==> config.mk <==
export PLATFORM = asap7
export DESIGN_NAME = rvc_fetch_aligner_flat
export DESIGN_NICKNAME = d
export VERILOG_FILES = /design/src/rtl/rvc_fetch_aligner_if.sv /design/src/rtl/rvc_fetch_aligner.sv /design/src/flat_wrapper.sv
export SDC_FILE = /design/constraint.sdc
export NUM_CORES = 1
export LEC_CHECK = 0
export BUFFER_PORTS_ARGS = -buffer_cell BUFx2_ASAP7_75t_R
export CAP_MARGIN = 20
export CORE_ASPECT_RATIO = 1.1
export CORE_MARGIN = 2
export CORE_UTILIZATION = 45
export CORNER = TC
export DETAILED_ROUTE_END_ITERATION = 6
export PLACE_DENSITY = 0.81
export SETUP_SLACK_MARGIN = 20.0
export SLEW_MARGIN = 20
export SYNTH_ARGS = -nofsm -noshare
export SYNTH_HDL_FRONTEND = slang
export SYNTH_SLANG_ARGS = --single-unit
==> constraint.sdc <==
# times in ps, capacitances in fF
create_clock -name Clock -period 450 [get_ports Clock]
set_input_delay 67.5 -clock Clock [delete_from_list [all_inputs] [get_ports Clock]]
set_output_delay 67.5 -clock Clock [all_outputs]
set_load 10 [all_outputs]
==> src/rtl/rvc_fetch_aligner_if.sv <==
// rvc_fetch_aligner_if: fetch-side memory bus, decode-side instruction bus and redirect bundle.
// Ports (master = aligner side):
//   MemReq/MemAddr out, MemAck/MemRdata in            -- word-aligned instruction memory reads
//   InstValid/InstData/InstCompressed/InstPc out,
//   InstReady in                                      -- one instruction per handshake to decode
//   Redirect/RedirectPc in                            -- control-flow restart
interface rvc_fetch_aligner_if;
    logic        MemReq;
    logic [31:0] MemAddr;
    logic        MemAck;
    logic [31:0] MemRdata;
    logic        InstValid;
    logic        InstReady;
    logic [31:0] InstData;
    logic        InstCompressed;
    logic [31:0] InstPc;
    logic        Redirect;
    logic [31:0] RedirectPc;
    modport master (
        output MemReq, MemAddr, InstValid, InstData, InstCompressed, InstPc,
        input  MemAck, MemRdata, InstReady, Redirect, RedirectPc
    );
    modport slave (
        input  MemReq, MemAddr, InstValid, InstData, InstCompressed, InstPc,
        output MemAck, MemRdata, InstReady, Redirect, RedirectPc
    );
endinterface

==> src/rtl/rvc_fetch_aligner.sv <==
// rvc_fetch_aligner: fetches aligned words, buffers halfword parcels and presents one RV32C/RV32 instruction at a time.
// Ports: Clock, Reset (async, active-high), bus (rvc_fetch_aligner_if.master).
// Parameter RESET_PC: PC of the first instruction after reset (bit 0 must be 0).
module rvc_fetch_aligner #(
    parameter logic [31:0] RESET_PC = 32'h0000_0000
) (
    input logic Clock,
    input logic Reset,
    rvc_fetch_aligner_if.master bus
);
    logic [15:0] p [3];
    logic [15:0] q [3];
    logic [15:0] pNext [3];
    logic [15:0] first;
    logic [1:0]  cnt, cntPop, cntNext, popN;
    logic [31:0] fetchAddr, memAddr, instPc;
    logic        out, drop, skip;
    logic        lowOk, valid, ack, fill;

    always_comb begin
        lowOk = p[0][1:0] != 2'b11;
        valid = cnt != 2'd0 && (lowOk || cnt >= 2'd2);
        popN = (valid && bus.InstReady) ? (lowOk ? 2'd1 : 2'd2) : 2'd0;
        ack = out && bus.MemAck;
        fill = ack && !drop;
        cntPop = cnt - popN;
        q[0] = popN == 2'd0 ? p[0] : popN == 2'd1 ? p[1] : p[2];
        q[1] = popN == 2'd0 ? p[1] : p[2];
        q[2] = p[2];
        // after a redirect to an odd halfword the low parcel of the first word is skipped
        first = skip ? bus.MemRdata[31:16] : bus.MemRdata[15:0];
        for (int i = 0; i < 3; i++)
            pNext[i] = (!fill || 2'(i) < cntPop) ? q[i] : (2'(i) == cntPop ? first : bus.MemRdata[31:16]);
        cntNext = fill ? cntPop + (skip ? 2'd1 : 2'd2) : cntPop;
    end

    always_ff @(posedge Clock or posedge Reset) begin
        if (Reset) begin
            p         <= '{default: '0};
            cnt       <= 2'd0;
            out       <= 1'b0;
            drop      <= 1'b0;
            skip      <= RESET_PC[1];
            instPc    <= RESET_PC;
            fetchAddr <= RESET_PC & ~32'h3;
            memAddr   <= RESET_PC & ~32'h3;
        end else if (bus.Redirect) begin
            // an unacked in-flight read stays on the bus; its data is dropped when it returns
            cnt       <= 2'd0;
            instPc    <= bus.RedirectPc & ~32'h1;
            fetchAddr <= bus.RedirectPc & ~32'h3;
            skip      <= bus.RedirectPc[1];
            drop      <= out && !bus.MemAck;
            out       <= out && !bus.MemAck;
        end else begin
            p      <= pNext;
            cnt    <= cntNext;
            instPc <= instPc + {29'd0, popN, 1'b0};
            if (ack) begin
                out  <= 1'b0;
                drop <= 1'b0;
                if (fill) begin
                    fetchAddr <= fetchAddr + 32'd4;
                    skip      <= 1'b0;
                end
            end else if (!out && cnt <= 2'd1) begin
                out     <= 1'b1;
                memAddr <= fetchAddr;
            end
        end
    end

    assign bus.MemReq         = out;
    assign bus.MemAddr        = memAddr;
    assign bus.InstValid      = valid;
    assign bus.InstCompressed = valid && lowOk;
    assign bus.InstData       = !valid ? 32'h0 : (lowOk ? {16'h0000, p[0]} : {p[1], p[0]});
    assign bus.InstPc         = instPc;
endmodule

==> src/flat_wrapper.sv <==
// flat-port wrapper written by rule: the top's interface ports become plain ports
module rvc_fetch_aligner_flat 
#(
    parameter logic [31:0] RESET_PC = 32'h0000_0000
)
  (Clock, Reset, bus_MemReq, bus_MemAddr, bus_InstValid, bus_InstData, bus_InstCompressed, bus_InstPc, bus_MemAck, bus_MemRdata, bus_InstReady, bus_Redirect, bus_RedirectPc);
  rvc_fetch_aligner_if bus_i ();
  input logic Clock;
  input logic Reset;
  output wire logic [$bits(bus_i.MemReq)-1:0] bus_MemReq;
  output wire logic [$bits(bus_i.MemAddr)-1:0] bus_MemAddr;
  output wire logic [$bits(bus_i.InstValid)-1:0] bus_InstValid;
  output wire logic [$bits(bus_i.InstData)-1:0] bus_InstData;
  output wire logic [$bits(bus_i.InstCompressed)-1:0] bus_InstCompressed;
  output wire logic [$bits(bus_i.InstPc)-1:0] bus_InstPc;
  input wire logic [$bits(bus_i.MemAck)-1:0] bus_MemAck;
  input wire logic [$bits(bus_i.MemRdata)-1:0] bus_MemRdata;
  input wire logic [$bits(bus_i.InstReady)-1:0] bus_InstReady;
  input wire logic [$bits(bus_i.Redirect)-1:0] bus_Redirect;
  input wire logic [$bits(bus_i.RedirectPc)-1:0] bus_RedirectPc;
  assign bus_MemReq = bus_i.MemReq;
  assign bus_MemAddr = bus_i.MemAddr;
  assign bus_InstValid = bus_i.InstValid;
  assign bus_InstData = bus_i.InstData;
  assign bus_InstCompressed = bus_i.InstCompressed;
  assign bus_InstPc = bus_i.InstPc;
  assign bus_i.MemAck = bus_MemAck;
  assign bus_i.MemRdata = bus_MemRdata;
  assign bus_i.InstReady = bus_InstReady;
  assign bus_i.Redirect = bus_Redirect;
  assign bus_i.RedirectPc = bus_RedirectPc;
  rvc_fetch_aligner #(.RESET_PC(RESET_PC)) u_core (.Clock(Clock), .Reset(Reset), .bus(bus_i));
endmodule
==> asap7_excerpts/config.mk <==
# Excerpt of asap7/config.mk
# The design's config.mk overrides what is set with ?=.
export DONT_USE_CELLS          = *x1p*_ASAP7* *xp*_ASAP7*
export DONT_USE_CELLS          += SDF* ICG*
export IO_PLACER_H             ?= M4
export IO_PLACER_V             ?= M5
export PLACE_DENSITY ?= 0.60
export MIN_ROUTING_LAYER       ?= M2
export MIN_CLK_ROUTING_LAYER   ?= M4
export MAX_ROUTING_LAYER       ?= M7
==> asap7_excerpts/tech.lef <==
# Excerpt of asap7/lef/asap7_tech_1x_201209.lef
LAYER M1
  TYPE ROUTING ;
  DIRECTION VERTICAL ;
  PITCH 0.036 ;
  WIDTH 0.018 ;
END M1
LAYER M2
  TYPE ROUTING ;
  DIRECTION HORIZONTAL ;
  WIDTH 0.018 ;
  PITCH 0.045 0.036 ;
END M2
LAYER M3
  TYPE ROUTING ;
  DIRECTION VERTICAL ;
  PITCH 0.036 ;
  WIDTH 0.018 ;
END M3
LAYER M4
  TYPE ROUTING ;
  DIRECTION HORIZONTAL ;
  PITCH 0.048 ;
  WIDTH 0.024 ;
END M4
LAYER M5
  TYPE ROUTING ;
  DIRECTION VERTICAL ;
  PITCH 0.048 ;
  WIDTH 0.024 ;
END M5
LAYER M6
  TYPE ROUTING ;
  DIRECTION HORIZONTAL ;
  PITCH 0.064 ;
  WIDTH 0.032 ;
END M6
LAYER M7
  TYPE ROUTING ;
  DIRECTION VERTICAL ;
  PITCH 0.064 ;
  WIDTH 0.032 ;
  TYPE ROUTING ;
  DIRECTION VERTICAL ;
END M7
# Excerpt of asap7/lef/asap7sc7p5t_28_R_1x_220121a.lef
SITE asap7sc7p5t
  CLASS CORE ;
  SIZE 0.054 BY 0.270 ;
END asap7sc7p5t
==> asap7_excerpts/setRC.tcl <==
# Excerpt of asap7/setRC.tcl
# kohm/um and fF/um, for estimates until the routed wires are extracted.
set_layer_rc -layer M2 -resistance 4.62311E-02 -capacitance 1.84542E-01
set_layer_rc -layer M3 -resistance 3.63251E-02 -capacitance 1.53955E-01
set_layer_rc -layer M4 -resistance 2.03083E-02 -capacitance 1.89434E-01
set_layer_rc -layer M5 -resistance 1.93005E-02 -capacitance 1.71593E-01
set_layer_rc -layer M6 -resistance 1.18619E-02 -capacitance 1.76146E-01
set_layer_rc -layer M7 -resistance 1.25311E-02 -capacitance 1.47030E-01
set_wire_rc -signal -resistance 3.23151E-02 -capacitance 1.73323E-01
set_wire_rc -clock -resistance 5.13971E-02 -capacitance 1.44549E-01
==> asap7_excerpts/cells.lib <==
/* An excerpt, not the whole library; the values are those that the flow read. Cells: for some kinds
   of gate, the type with the most instances after synthesis of run 1. It also covers part of the
   worst setup path after layout of run 1. Some of that path's arcs have their delay table, with
   only the index points near the path's slews and loads. Units and nominal conditions, the same in
   each file, are given once. Everything else is left out. */
/* asap7/lib/NLDM/asap7sc7p5t_AO_RVT_TT_nldm_211120.lib.gz */
library (asap7sc7p5t_AO_RVT_TT_nldm_211120) {
  delay_model : table_lookup;
  capacitive_load_unit (1,ff);
  leakage_power_unit : "1pW";
  time_unit : "1ps";
  voltage_unit : "1V";
  input_threshold_pct_fall : 50;
  input_threshold_pct_rise : 50;
  nom_temperature : 25;
  nom_voltage : 0.7;
  output_threshold_pct_fall : 50;
  output_threshold_pct_rise : 50;
  slew_lower_threshold_pct_fall : 10;
  slew_lower_threshold_pct_rise : 10;
  slew_upper_threshold_pct_fall : 90;
  slew_upper_threshold_pct_rise : 90;
  operating_conditions (PVT_0P7V_25C) {
    process : 1;
    temperature : 25;
    voltage : 0.7;
  }
  cell (AO21x1_ASAP7_75t_R) {
    area : 0.08748;
    leakage_power () {
      value : 121.333;
    }
    pin (Y) {
      direction : output;
      function : "(A1 * A2) + (B)";
    }
    pin (A1) {
      direction : input;
      capacitance : 0.556025;
    }
    pin (A2) {
      direction : input;
      capacitance : 0.57002;
    }
    pin (B) {
      direction : input;
      capacitance : 0.570737;
    }
  }
}
/* asap7/lib/NLDM/asap7sc7p5t_INVBUF_RVT_TT_nldm_220122.lib.gz */
library (asap7sc7p5t_INVBUF_RVT_TT_nldm_211120) {
  lu_table_template (delay_template_7x7_x1) {
    variable_1 : input_net_transition;
    variable_2 : total_output_net_capacitance;
  }
  cell (BUFx2_ASAP7_75t_R) {
    area : 0.0729;
    pin (Y) {
      direction : output;
      function : "A";
      timing () {
        related_pin : "A";
        timing_sense : positive_unate;
        timing_type : combinational;
        cell_fall (delay_template_7x7_x1) {
          index_1 ("20, 40");
          index_2 ("5.76, 11.52, 23.04");
          values ( \
            "32.0155, 41.7962, 60.6564", \
            "38.7057, 48.4234, 67.1997" \
          );
        }
      }
    }
    pin (A) {
      direction : input;
      capacitance : 0.534279;
    }
  }
  cell (BUFx3_ASAP7_75t_R) {
    area : 0.08748;
    pin (Y) {
      direction : output;
      function : "A";
      timing () {
        related_pin : "A";
        timing_sense : positive_unate;
        timing_type : combinational;
        cell_rise (delay_template_7x7_x1) {
          index_1 ("40, 80");
          index_2 ("11.52, 23.04");
          values ( \
            "40.228, 55.5787", \
            "47.4627, 62.842" \
          );
        }
      }
    }
    pin (A) {
      direction : input;
      capacitance : 0.62959;
    }
  }
}
/* asap7/lib/NLDM/asap7sc7p5t_OA_RVT_TT_nldm_211120.lib.gz */
library (asap7sc7p5t_OA_RVT_TT_nldm_211120) {
  lu_table_template (delay_template_7x7_x1) {
    variable_1 : input_net_transition;
    variable_2 : total_output_net_capacitance;
  }
  cell (OA21x2_ASAP7_75t_R) {
    area : 0.10206;
    leakage_power () {
      value : 177.822;
    }
    pin (Y) {
      direction : output;
      function : "(A1 * B) + (A2 * B)";
      timing () {
        related_pin : "A2";
        timing_sense : positive_unate;
        timing_type : combinational;
        cell_rise (delay_template_7x7_x1) {
          index_1 ("20, 40");
          index_2 ("5.76, 11.52");
          values ( \
            "35.1427, 46.9353", \
            "40.6171, 52.3912" \
          );
        }
      }
    }
    pin (A1) {
      direction : input;
      capacitance : 0.554684;
    }
    pin (A2) {
      direction : input;
      capacitance : 0.584891;
    }
    pin (B) {
      direction : input;
      capacitance : 0.572654;
    }
  }
}
/* asap7/lib/NLDM/asap7sc7p5t_SEQ_RVT_TT_nldm_220123.lib */
library (asap7sc7p5t_SEQ_RVT_TT_nldm_220123) {
  lu_table_template (delay_template_7x7) {
    variable_1 : input_net_transition;
    variable_2 : total_output_net_capacitance;
  }
  cell (DFFASRHQNx1_ASAP7_75t_R) {
    area : 0.37908;
    leakage_power () {
      value : 288.555;
    }
    pin (QN) {
      direction : output;
      function : "IQN";
      timing () {
        related_pin : "CLK";
        timing_sense : non_unate;
        timing_type : rising_edge;
        cell_fall (delay_template_7x7) {
          index_1 ("10, 20");
          index_2 ("2.88, 5.76");
          values ( \
            "68.9454, 82.3745", \
            "72.3062, 85.7377" \
          );
        }
      }
    }
    pin (CLK) {
      direction : input;
      capacitance : 0.462899;
    }
    pin (D) {
      direction : input;
      capacitance : 0.561679;
    }
    pin (RESETN) {
      direction : input;
      capacitance : 0.73979;
    }
    pin (SETN) {
      direction : input;
      capacitance : 1.07945;
    }
    ff (IQN,IQNN) {
      clear : "!SETN";
      clocked_on : "CLK";
      next_state : "!D";
      preset : "!RESETN";
    }
  }
}
/* asap7/lib/NLDM/asap7sc7p5t_SIMPLE_RVT_TT_nldm_211120.lib.gz */
library (asap7sc7p5t_SIMPLE_RVT_TT_nldm_211120) {
  lu_table_template (delay_template_7x7_x1) {
    variable_1 : input_net_transition;
    variable_2 : total_output_net_capacitance;
  }
  cell (NOR2x1_ASAP7_75t_R) {
    area : 0.08748;
    pin (Y) {
      direction : output;
      function : "(!A * !B)";
      timing () {
        related_pin : "B";
        timing_sense : negative_unate;
        timing_type : combinational;
        cell_fall (delay_template_7x7_x1) {
          index_1 ("40, 80");
          index_2 ("0.72, 1.44, 2.88");
          values ( \
            "15.2783, 19.5744, 26.2043", \
            "20.1884, 25.9605, 35.1044" \
          );
        }
      }
    }
    pin (A) {
      direction : input;
      capacitance : 1.00136;
    }
    pin (B) {
      direction : input;
      capacitance : 1.01718;
    }
  }
  cell (NOR2x2_ASAP7_75t_R) {
    area : 0.1458;
    pin (Y) {
      direction : output;
      function : "(!A * !B)";
      timing () {
        related_pin : "B";
        timing_sense : negative_unate;
        timing_type : combinational;
        cell_rise (delay_template_7x7_x1) {
          index_1 ("40, 80");
          index_2 ("2.88, 5.76, 11.52");
          values ( \
            "20.4957, 27.949, 39.6375", \
            "26.5314, 36.6688, 52.0416" \
          );
        }
      }
    }
    pin (A) {
      direction : input;
      capacitance : 1.93079;
    }
    pin (B) {
      direction : input;
      capacitance : 2.05083;
    }
  }
}
**Use of the excerpt's cells after synthesis of run 1**

Cells by type:

| cell type | count | area of all instances (um^2) |
|---|---|---|
| DFFASRHQNx1 | 144 | 54.588 |
| AO21x1 | 88 | 7.698 |
| OA21x2 | 83 | 8.471 |
| BUFx2 | 73 | 5.322 |
| NOR2x1 | 42 | 3.674 |
| BUFx3 | 6 | 0.525 |
| NOR2x2 | 1 | 0.146 |
| other types (31) | 537 | 53.888 |
| total | 974 | 134.311 |

**Slew, load and delay along the final worst setup path of run 1**

Loads are pin plus wire capacitance. Wire resistance can move a delay away from a plain table lookup.

- Kind: register to output
- Clock arrival at the launching flip-flop: 85.2 ps

Arcs:

| cell type | pins | transitions | input wire delay (ps) | input slew (ps) | load capacitance (fF) | cell delay (ps) |
|---|---|---|---|---|---|---|
| DFFASRHQNx1 | CLK to QN | rise to fall | 0.0 | 17.0 | 3.19 | 72.6 |
| NOR2x2 | B to Y | fall to rise | 0.3 | 40.7 | 6.34 | 29.1 |
| OA21x2 | A2 to Y | rise to rise | 0.3 | 38.3 | 9.11 | 45.6 |
| BUFx3 | A to Y | rise to rise | 0.9 | 48.8 | 18.43 | 49.3 |
| NOR2x1 | B to Y | rise to fall | 2.1 | 62.6 | 1.11 | 20.8 |
| BUFx2 | A to Y | fall to fall | 0.2 | 21.7 | 10.24 | 39.4 |

- Data arrival time: 347.1 ps
- Required time: 382.5 ps
- Setup slack: 35.4 ps

==> out/metrics.yaml, run 1 <==
status: "finished clean"
period_minus_slack_ps: 415
relSlewSlack_pct: 30.9
via_per_inst: 7.46
clk_pin_slew_ps: 18
syn_avg_cell_area_um2: 0.138
core_um2: 293
seq_area_frac_synth_pct: 40.6
finalMaxSlewViolations: 0
drt_first_pass_iters: 4
numCtsBuffers: 17
io_buffers: 163
path_class: "reg -> out"
final_common_cell: "BUFx2"
finClkSkew_ps: 8.44
h-tree-depth: 4
areaGrowthSynthToFinish_pct: 20.0
overflow: 0
gp_congestion: 0.573
wirelength_um: 3460
grt_max_degree: 84
drc: 0
ys_seq_elements: 144
insertion_delay_ps: 89
ios: 168
n_antenna_cell: 0
cp.required_ps: 383
grt_pass1_wl_um: 5110
crit_fanout: 16
grt_pass1_vias: 9169
syn_inst: 974
ir_drop_v: 0.00553
cts_root_buffer: "BUFx4"
initial_core_util_pct: 45.9
dp_slack_ps: 65.6
startpoint_type: "flip-flop"
post_route_cells_drive_above_1_share_pct: 35.2
fp.dieArea_um2: 453
cp-end-kind: "primary output"
tns_ps: 0
fin_crit_sh_pct: 92.1
ys.flop_type: "DFFASRHQNx1"
finalSetupViolCount: 0
arrival_ps: 347
die_h_um: 22.1
rsz0062_at_grt: "false"
wl_per_cell_um: 2.46
ant_nets: 0
synth_area_um2: 134
max_freq_mhz: 2410
finalNetCount: 1331
drv_cap: 0
cts_sinks: 144
synthArstFlopShare_pct: 100
cts_buffer_depth: 2
drtIter0Drc: 301
synth.distinct_cells: 38
routed-via-count: 10501
setup_ws_ps: 35.4
std_cell_rows: 66
power_density_nw_per_um2: 9990
design_area_um2: 161
cts_tree: "done"
hold_path.class: "in -> reg"
worst_pin_slew_ps: 221
placed_cell_area_um2: 153
final_cell_mix: "BUFx2, DFFASRHQNx1, TIEHIx1"
hold_violations: 0
grtUsageTotal_pct: 8.91
dp_hpwl_um: 2520
p_leak_nw: 114
synth_warnings: 1
die_x_um: 20.5
-- critical path, cell delays in order, from the launching register on --
cell         delay [ps]
DFFASRHQNx1          73
NOR2x2               29
OA21x2               46
BUFx3                49
NOR2x1               21
BUFx2                39
-- power breakdown --
| group | switching (mW) | leakage, nW | internal, mW |
|---|---|---|---|
| sequential | 0.0972 | 26.0 | 0.485 |
| clock | 0.191 | 7.20 | 0.179 |
| combinational | 0.410 | 80.5 | 0.248 |
-- repair_timing --
item | 4_1_cts | 5_1_grt
setup endpoints to repair | 32 | 25
pin swaps | 0 | 0
gates resized for setup | 2 | 0
cloned | 1 | 0
endpoints found under the hold margin | 1 | 3
setup buffers | 2 | 8
hold buffers | 1 | 3
-- cell usage after synthesis (3+ instances only) --
master / number / area, µm²
OR2x2: 10 / 0.875
NOR2x1: 42 / 3.67
OR4x1: 37 / 3.78
XNOR2x1: 3 / 0.525
XOR2x2: 12 / 1.92
AO31x2: 4 / 0.933
AO32x1: 7 / 0.816
AOI21x1: 42 / 4.90
AND3x1: 23 / 2.01
OAI21x1: 38 / 4.43
AND4x1: 35 / 3.57
INVx1: 82 / 3.59
BUFx3: 6 / 0.525
NAND3x1: 3 / 0.481
NAND2x1: 70 / 6.12
AND2x2: 42 / 3.67
DFFASRHQNx1: 144 / 54.6
OR3x1: 33 / 2.89
BUFx2: 73 / 5.32
AO21x1: 88 / 7.70
AOI22x1: 11 / 1.60
OR5x1: 19 / 2.22
AO221x1: 3 / 0.437
AO211x2: 4 / 0.933
XNOR2x2: 30 / 4.81
OA21x2: 83 / 8.47
OA211x2: 19 / 2.22
-- through the flow --
| stage | utilization [%] | std cells | hold slack, ps | total power, mW |
|---|---|---|---|---|
| after floorplan | - | 1119 | 58.3 | 1.12 |
| after global placement | 52.3 | 1360 | 60.7 | 1.23 |
| after detailed placement | 52.3 | 1360 | 60.5 | 1.24 |
| after CTS | 54.8 | 1396 | 1.09 | 1.61 |
| after global routing | 55.1 | 1407 | 0.589 | 1.65 |
| final | 55.1 | 1407 | 3.79 | 1.61 |
-- final cells by class --
class | count | area [µm²]
fill | 1459 | 131
tap | 132 | 3.85
clock inverter | 15 | 3.34
tie | 147 | 6.43
clock buffer | 17 | 3.37
sequential | 144 | 54.6
inverter | 83 | 3.70
timing repair buffer | 203 | 15.8
multi-input combinational | 666 | 70.2
-- worst paths after layout --
kind	cells past startpoint	slack, ps	to	start
worst min register to register	1	60	u_core.p[13]$_DFFE_PP0P_	u_core.p[13]$_DFFE_PP0P_
worst max-delay path	5	35	bus_InstData[1]	u_core.p[33]$_DFFE_PP0P_
min in group asynchronous	2	17	u_core.bus.InstPc[22]$_DFF_PP0_	Reset
max in group asynchronous	3	288	u_core.bus.InstPc[25]$_DFF_PP0_	Reset
worst max register to register	6	57	u_core.p[17]$_DFFE_PP0P_	u_core.bus.MemReq$_DFFE_PP0P_
worst min-delay path	3	4	u_core.bus.InstPc[10]$_DFF_PP0_	bus_RedirectPc[10]
-- cells by family (layout without fill, tap and decap cells) --
group | after synthesis | after routing | share of synthesized area (%)
buf+inv | 163 | 318 | 7.18
xor+xnor | 45 | 45 | 5.41
simple gates | 317 | 317 | 22.1
compound gates | 303 | 304 | 24.6
flops | 144 | 144 | 40.6
other cells | 2 | 147 | 0.0651
-- layer usage --
metal	wire [µm]	global-route usage, %	vias to the layer above
M7	0	0	-
M2	1140	19.7	5746
M5	130	2.35	0
M1	-	-	3826
M6	0	0	0
M3	1700	17.9	823
M4	492	3.65	106
-- state kept, by name (all words and copies together), names as in the netlist --
register            flops
u_core.fetchAddr       30
u_core.p               48
u_core.bus.MemReq       1
u_core.drop             1
u_core.bus.MemAddr     30
u_core.skip             1
u_core.bus.InstPc      31
u_core.cnt              2
Power figures use the tool's default switching activity.
==> run 2, diff against run 1 <==
--- a/config.mk
+++ b/config.mk
@@ -5,10 +5,10 @@
 export SDC_FILE = /design/constraint.sdc
 export NUM_CORES = 1
 export LEC_CHECK = 0
+export ABC_AREA = 1
 export BUFFER_PORTS_ARGS = -buffer_cell BUFx2_ASAP7_75t_R
 export CAP_MARGIN = 20
 export CORE_ASPECT_RATIO = 1.1
-export CORE_MARGIN = 2
 export CORE_UTILIZATION = 45
 export CORNER = TC
 export DETAILED_ROUTE_END_ITERATION = 6
==> out/metrics.yaml, run 2 <==
status: "finished clean"
routed-via-count: 10256  # -2.3%
syn_avg_cell_area_um2: 0.132  # -4.3%
finClkSkew_ps: 6.51  # -1.94 ps
dp_hpwl_um: 2410  # -4.6%
critPathBufInv: 2  # unchanged
fin_hold_ws_ps: 4.68  # +0.897 ps
max_freq_mhz: 2480  # +2.7%
cp-end-kind: "flip-flop"
critPathMaxStageDelay_ps: 81  # +9 ps
cts_resized: 0  # -2
wirelength_um: 3160  # -8.8%
setup_ws_ps: 46.3  # +10.9 ps
drt_first_pass_iters: 4  # unchanged
h-tree-depth: 4  # unchanged
yosysTopAreaCell: "DFFASRHQNx1"
p_leak_nw: 105  # -7.4%
synth_warnings: 1  # unchanged
postCtsSetupRepairBufs: 0  # -2
grt_max_degree: 145  # +73%
fin_crit_sh_pct: 89.7  # -2.4 points
seq_area_frac_synth_pct: 41.0  # +0.37 points
grtUsageTotal_pct: 10.3  # +1.4 points
cts_tree: "done"
tns_ps: 0  # unchanged
top_register: "u_core.p"
syn_inst: 1009  # +3.6%
io_buffers: 163  # unchanged
via_per_inst: 7.06  # -5.4%
finalMaxSlewViolations: 0  # unchanged
areaGrowthSynthToFinish_pct: 19.6
arrival_ps: 464  # +117 ps
relSlewSlack_pct: 29.9  # -0.97 points
cpLargestDelayFamily: "simple AND/OR/NAND/NOR gates"
ant_nets: 0  # unchanged
numCtsBuffers: 17  # unchanged
drc: 0  # unchanged
crit_slowest_cell: "DFFASRHQNx1"
synth.distinct_cells: 37  # -2.6%
cts_sinks: 144  # unchanged
ios: 168  # unchanged
wl_per_cell_um: 2.17  # -12%
largest_reg_flops: 48  # unchanged
hold_violations: 0  # unchanged
hold_path.class: "in -> reg"
startpoint_type: "flip-flop"
gp_congestion: 0.557  # -2.8%
synthArstFlopShare_pct: 100  # unchanged
synth_area_um2: 133  # -0.90%
finalNetCount: 1377  # +3.5%
die_x_um: 18.4  # -10%
ir_drop_v: 0.00462  # -16%
path_class: "reg -> reg"
cts_hold_buf: 0  # -1
die_h_um: 20.0  # -9.4%
ys.flop_type: "DFFASRHQNx1"
fp.dieArea_um2: 369  # -19%
post_route_cells_drive_above_1_share_pct: 25.4  # -9.9 points
synth_top_cell_area_share_pct: 41.0  # +0.37 points
worst_pin_slew_ps: 224  # +3.10 ps
period_minus_slack_ps: 404  # -10.9 ps
insertion_delay_ps: 86  # -3 ps
initial_core_util_pct: 45.6  # -0.26 points
nFillCells: 1530  # +4.9%
synth.most_common_cell: "INVx1"
grt_pass1_wl_um: 4910  # -3.8%
core_um2: 292  # -0.33%
rsz0062_at_grt: "false"
regArea_um2: 54.6  # unchanged
synthTopCellsByCount: "INVx1, AO21x1, DFFASRHQNx1"
cts_root_buffer: "BUFx4"
grt_pass1_vias: 9433  # +2.9%
ff2ff_setup_slack_ps: 46  # -10 ps
finalSetupViolCount: 0  # unchanged
drtIter0Drc: 223  # -26%
overflow: 0  # unchanged
drv_cap: 0  # unchanged
final_common_cell: "BUFx2"
n_antenna_cell: 0  # unchanged
clk_pin_slew_ps: 17  # about the same
multi_input_area_um2: 67.4  # -4.0%
cp.required_ps: 510  # +127 ps
ys_seq_elements: 144  # unchanged
crit_chain: "NOR2x2 > NOR3x2 > XOR2x2 > BUFx3 > NAND2x1 > INVx1 > AO21x1 > AOI22x1"
final_cell_mix: "BUFx2, AO21x1, INVx1"
synth.area.top_cells: "DFFASRHQNx1, AO21x1, NOR2x1"
final_core_util_pct: 54.6  # -0.51 points
crit_fanout: 15  # -1
cts_buffer_depth: 2  # unchanged
dp_slack_ps: 53.9  # -11.7 ps
power_density_nw_per_um2: 10300  # +3.5%
std_cell_rows: 66  # unchanged
==> run 2: logic make-up after synthesis <==
family,share of synthesized area [%]
XOR/XNOR,2.77
AO/OA/AOI/OAI,26.9
flip-flops,41.0
AND/OR/NAND/NOR,21.0
buffers and inverters,8.29
other,0.0657
==> run 2: per-stage QoR <==
stage | instances | instance area (µm²) | total power, mW
final | 1453 | 159 | 1.65
after global placement | 1421 | 154 | 1.28
after detailed placement | 1421 | 154 | 1.29
after global routing | 1453 | 159 | 1.69
after floorplan | 1154 | 139 | 1.16
after CTS | 1453 | 159 | 1.65
==> run 2: worst paths after layout <==
| path | startpoint | to | cells after the start |
|---|---|---|---|
| setup reg to reg | u_core.p[32]$_DFFE_PP0P_ | u_core.p[29]$_DFFE_PP0P_ | 8 |
| hold reg to reg | u_core.p[20]$_DFFE_PP0P_ | u_core.p[20]$_DFFE_PP0P_ | 1 |
| hold / removal | bus_RedirectPc[6] | u_core.fetchAddr[6]$_DFFE_PP0P_ | 2 |
| min in group asynchronous | Reset | u_core.bus.InstPc[20]$_DFF_PP0_ | 3 |
| max in group asynchronous | Reset | u_core.p[40]$_DFFE_PP0P_ | 3 |
| setup / recovery | u_core.p[32]$_DFFE_PP0P_ | u_core.p[29]$_DFFE_PP0P_ | 8 |
==> run 2: layout make-up <==
| cell class | instances | share of cell area, % |
|---|---|---|
| multi-input cells | 652 | 42.3 |
| flip-flops and latches | 144 | 34.3 |
| repair buffers | 185 | 8.82 |
| inverters | 161 | 4.53 |
| tie cells | 147 | 4.04 |
| well taps | 132 | 2.42 |
| clock buffers | 18 | 2.23 |
| clock inverters | 14 | 1.36 |
==> run 2: layer usage <==
layer	wire length [µm]	track usage (%)	vias to the layer above	share of wire (%)
M7	0	0	-	0
M6	0	0	0	0
M5	90	2.52	0	2.8
M4	415	2.80	100	13
M3	1620	21.4	777	51
M2	1030	23.2	5585	33
M1	-	-	3794	-
==> run 2: power by group <==
group          internal, mW  leakage [nW]  switching, mW
logic                 0.247          73.1          0.465
clock network         0.183          7.22          0.179
registers             0.478          25.0         0.0933
total                 0.909           105          0.738
==> run 3, diff against run 2 <==
--- a/config.mk
+++ b/config.mk
@@ -5,7 +5,6 @@
 export SDC_FILE = /design/constraint.sdc
 export NUM_CORES = 1
 export LEC_CHECK = 0
-export ABC_AREA = 1
 export BUFFER_PORTS_ARGS = -buffer_cell BUFx2_ASAP7_75t_R
 export CAP_MARGIN = 20
 export CORE_ASPECT_RATIO = 1.1
==> out/metrics.yaml, run 3 (synthesis results as in run 1) <==
status: "finished clean"
placed_cell_area_um2: 153  # -0.51%
power_density_nw_per_um2: 10000  # -3.0%
grt_max_degree: 82  # -43%
drv_cap: 0  # unchanged
final_common_cell: "BUFx2"
crit_fanout: 34  # +19
worst_pin_slew_ps: 208  # -16.5 ps
cts_tree: "done"
initial_core_util_pct: 45.9  # +0.26 points
grt_pass1_vias: 9518  # +0.90%
use_m2_pct: 22.4  # -0.82 points
drc: 0  # unchanged
overflow: 0  # unchanged
fin_hold_ws_ps: 5.82  # +1.13 ps
final_cell_mix: "BUFx2, DFFASRHQNx1, TIEHIx1"
hold_depth: 3  # +1
hold_path.class: "in -> reg"
crit_slowest_cell: "DFFASRHQNx1"
ant_nets: 0  # unchanged
grtUsageTotal_pct: 10.3  # +0.050 points
max_freq_mhz: 2390  # -3.4%
ir_drop_v: 0.00447  # -3.3%
hold_end: "u_core.fetchAddr[15]$_DFFE_PP0P_"
post_route_cells_drive_above_1_share_pct: 34.5  # +9.1 points
std_cell_rows: 66  # unchanged
fin_crit_sh_pct: 92.9  # +3.2 points
drt_first_pass_iters: 4  # unchanged
wirelength_um: 3200  # +1.3%
die_x_um: 18.5  # +0.41%
critPathMaxStageDelay_ps: 80  # -2 ps
ios: 168  # unchanged
finalMaxSlewViolations: 0  # unchanged
wl_m2_um: 1020  # -1.5%
areaGrowthSynthToFinish_pct: 19.2
h-tree-depth: 4  # unchanged
tns_ps: 0  # unchanged
wl_m3_um: 1650  # +1.7%
period_minus_slack_ps: 418  # +14.3 ps
routed-via-count: 10431  # +1.7%
insertion_delay_ps: 87  # about the same
worst_r2r_endpoint: "u_core.p[38]$_DFFE_PP0P_"
clk_pin_slew_ps: 17  # about the same
arrival_ps: 351  # -113 ps
cts_buffer_depth: 2  # unchanged
design_area_um2: 160  # +0.51%
finalSetupViolCount: 0  # unchanged
m4_usage_pct: 3.50  # +0.70 points
hold_violations: 0  # unchanged
largest_reg_flops: 48  # unchanged
cts_root_buffer: "BUFx4"
gr-usage-m3_pct: 21.6  # +0.12 points
cts_resized: 0  # unchanged
n_antenna_cell: 0  # unchanged
top_usage_layer: "M2"
drtIter0Drc: 343  # +54%
nFillCells: 1494  # -2.4%
finClkSkew_ps: 6.28  # -0.231 ps
min_from: "bus_RedirectPc[15]"
fp.dieArea_um2: 372  # +0.82%
dp_hpwl_um: 2310  # -4.0%
cp.required_ps: 383  # -127 ps
numCtsBuffers: 17  # unchanged
io_buffers: 163  # unchanged
gp_congestion: 0.585  # +5.2%
die_h_um: 20.1  # +0.41%
via_per_inst: 7.47  # +5.9%
crit_chain: "NOR2x1 > OA21x2 > BUFx6f > INVx2 > BUFx2"
cts_sinks: 144  # unchanged
p_leak_nw: 112  # +6.3%
core_um2: 293  # +0.33%
top_register: "u_core.p"
r2r_start: "u_core.p[32]$_DFFE_PP0P_"
ff2ff_setup_slack_ps: 58  # +11 ps
critPathBufInv: 3  # +1
startpoint_type: "flip-flop"
dr_wl_m4_um: 419  # +0.96%
path_class: "reg -> out"
finalNetCount: 1320  # -4.1%
grt_pass1_wl_um: 4940  # +0.63%
relSlewSlack_pct: 35.0  # +5.1 points
cp-end-kind: "primary output"
wl_per_cell_um: 2.29  # +5.4%
rsz0062_at_grt: "false"
reg2regPathDepth: 8  # unchanged
cpLargestDelayFamily: "buffers and inverters"
## run 3: area by class of cell
type,count,area (µm²),share of cell area (%)
multi-input cells,665,70.0,43.7
tie cells,147,6.43,4.02
repair buffers,193,14.9,9.28
well taps,132,3.85,2.41
clock inverters,14,3.05,1.90
flip-flops and latches,144,54.6,34.1
inverters,83,3.70,2.31
clock buffers,18,3.57,2.23
## run 3: routing by layer
| layer | vias to the layer above | share of wire, % |
|---|---|---|
| M7 | - | 0 |
| M4 | 114 | 13 |
| M1 | 3802 | - |
| M3 | 834 | 51 |
| M5 | 0 | 3.6 |
| M6 | 0 | 0 |
| M2 | 5681 | 32 |
## run 3: timing repair
item                       in CTS  in global routing
hold buffers                    1                  3
setup buffers                   0                  4
hold endpoints to repair        1                  3
setup endpoints to repair       0                 17
## run 3: how the worst max path moves through the flow
stage | from | end | slack, ps | depth (start not counted)
6_report | u_core.p[32]$_DFFE_PP0P_ | bus_InstValid | 32 | 5
5_1_grt | u_core.p[32]$_DFFE_PP0P_ | bus_InstValid | 22 | 5
4_1_cts | u_core.p[33]$_DFFE_PP0P_ | bus_InstData[22] | 31 | 4
3_5_place_dp | u_core.p[33]$_DFFE_PP0P_ | u_core.p[32]$_DFFE_PP0P_ | 35 | 7
3_3_place_gp | u_core.p[33]$_DFFE_PP0P_ | u_core.p[32]$_DFFE_PP0P_ | 40 | 7
2_1_floorplan | u_core.p[32]$_DFFE_PP0P_ | bus_InstData[10] | 87 | 6
## run 3: per-stage QoR
step	setup slack (ps)	utilization, %	instances	total power, mW
global placement	40.1	52.2	1356	1.22
finish	32.0	54.7	1396	1.60
CTS	31.2	54.5	1389	1.60
floorplan	86.5	-	1119	1.12
global route	21.9	54.7	1396	1.65
detailed placement	34.5	52.2	1356	1.23
## run 3: worst min-delay path, cell delays in order
cell and delay, ps:
BUFx2 15, NAND2x1 13, OAI21x1 9
## run 3: power breakdown
part           leakage, nW  total, mW  internal (mW)  switching (mW)
Clock                 7.48      0.373          0.187           0.185
Sequential            26.0      0.584          0.485          0.0988
Combinational         78.4      0.648          0.244           0.403
Total                  112       1.60          0.917           0.688
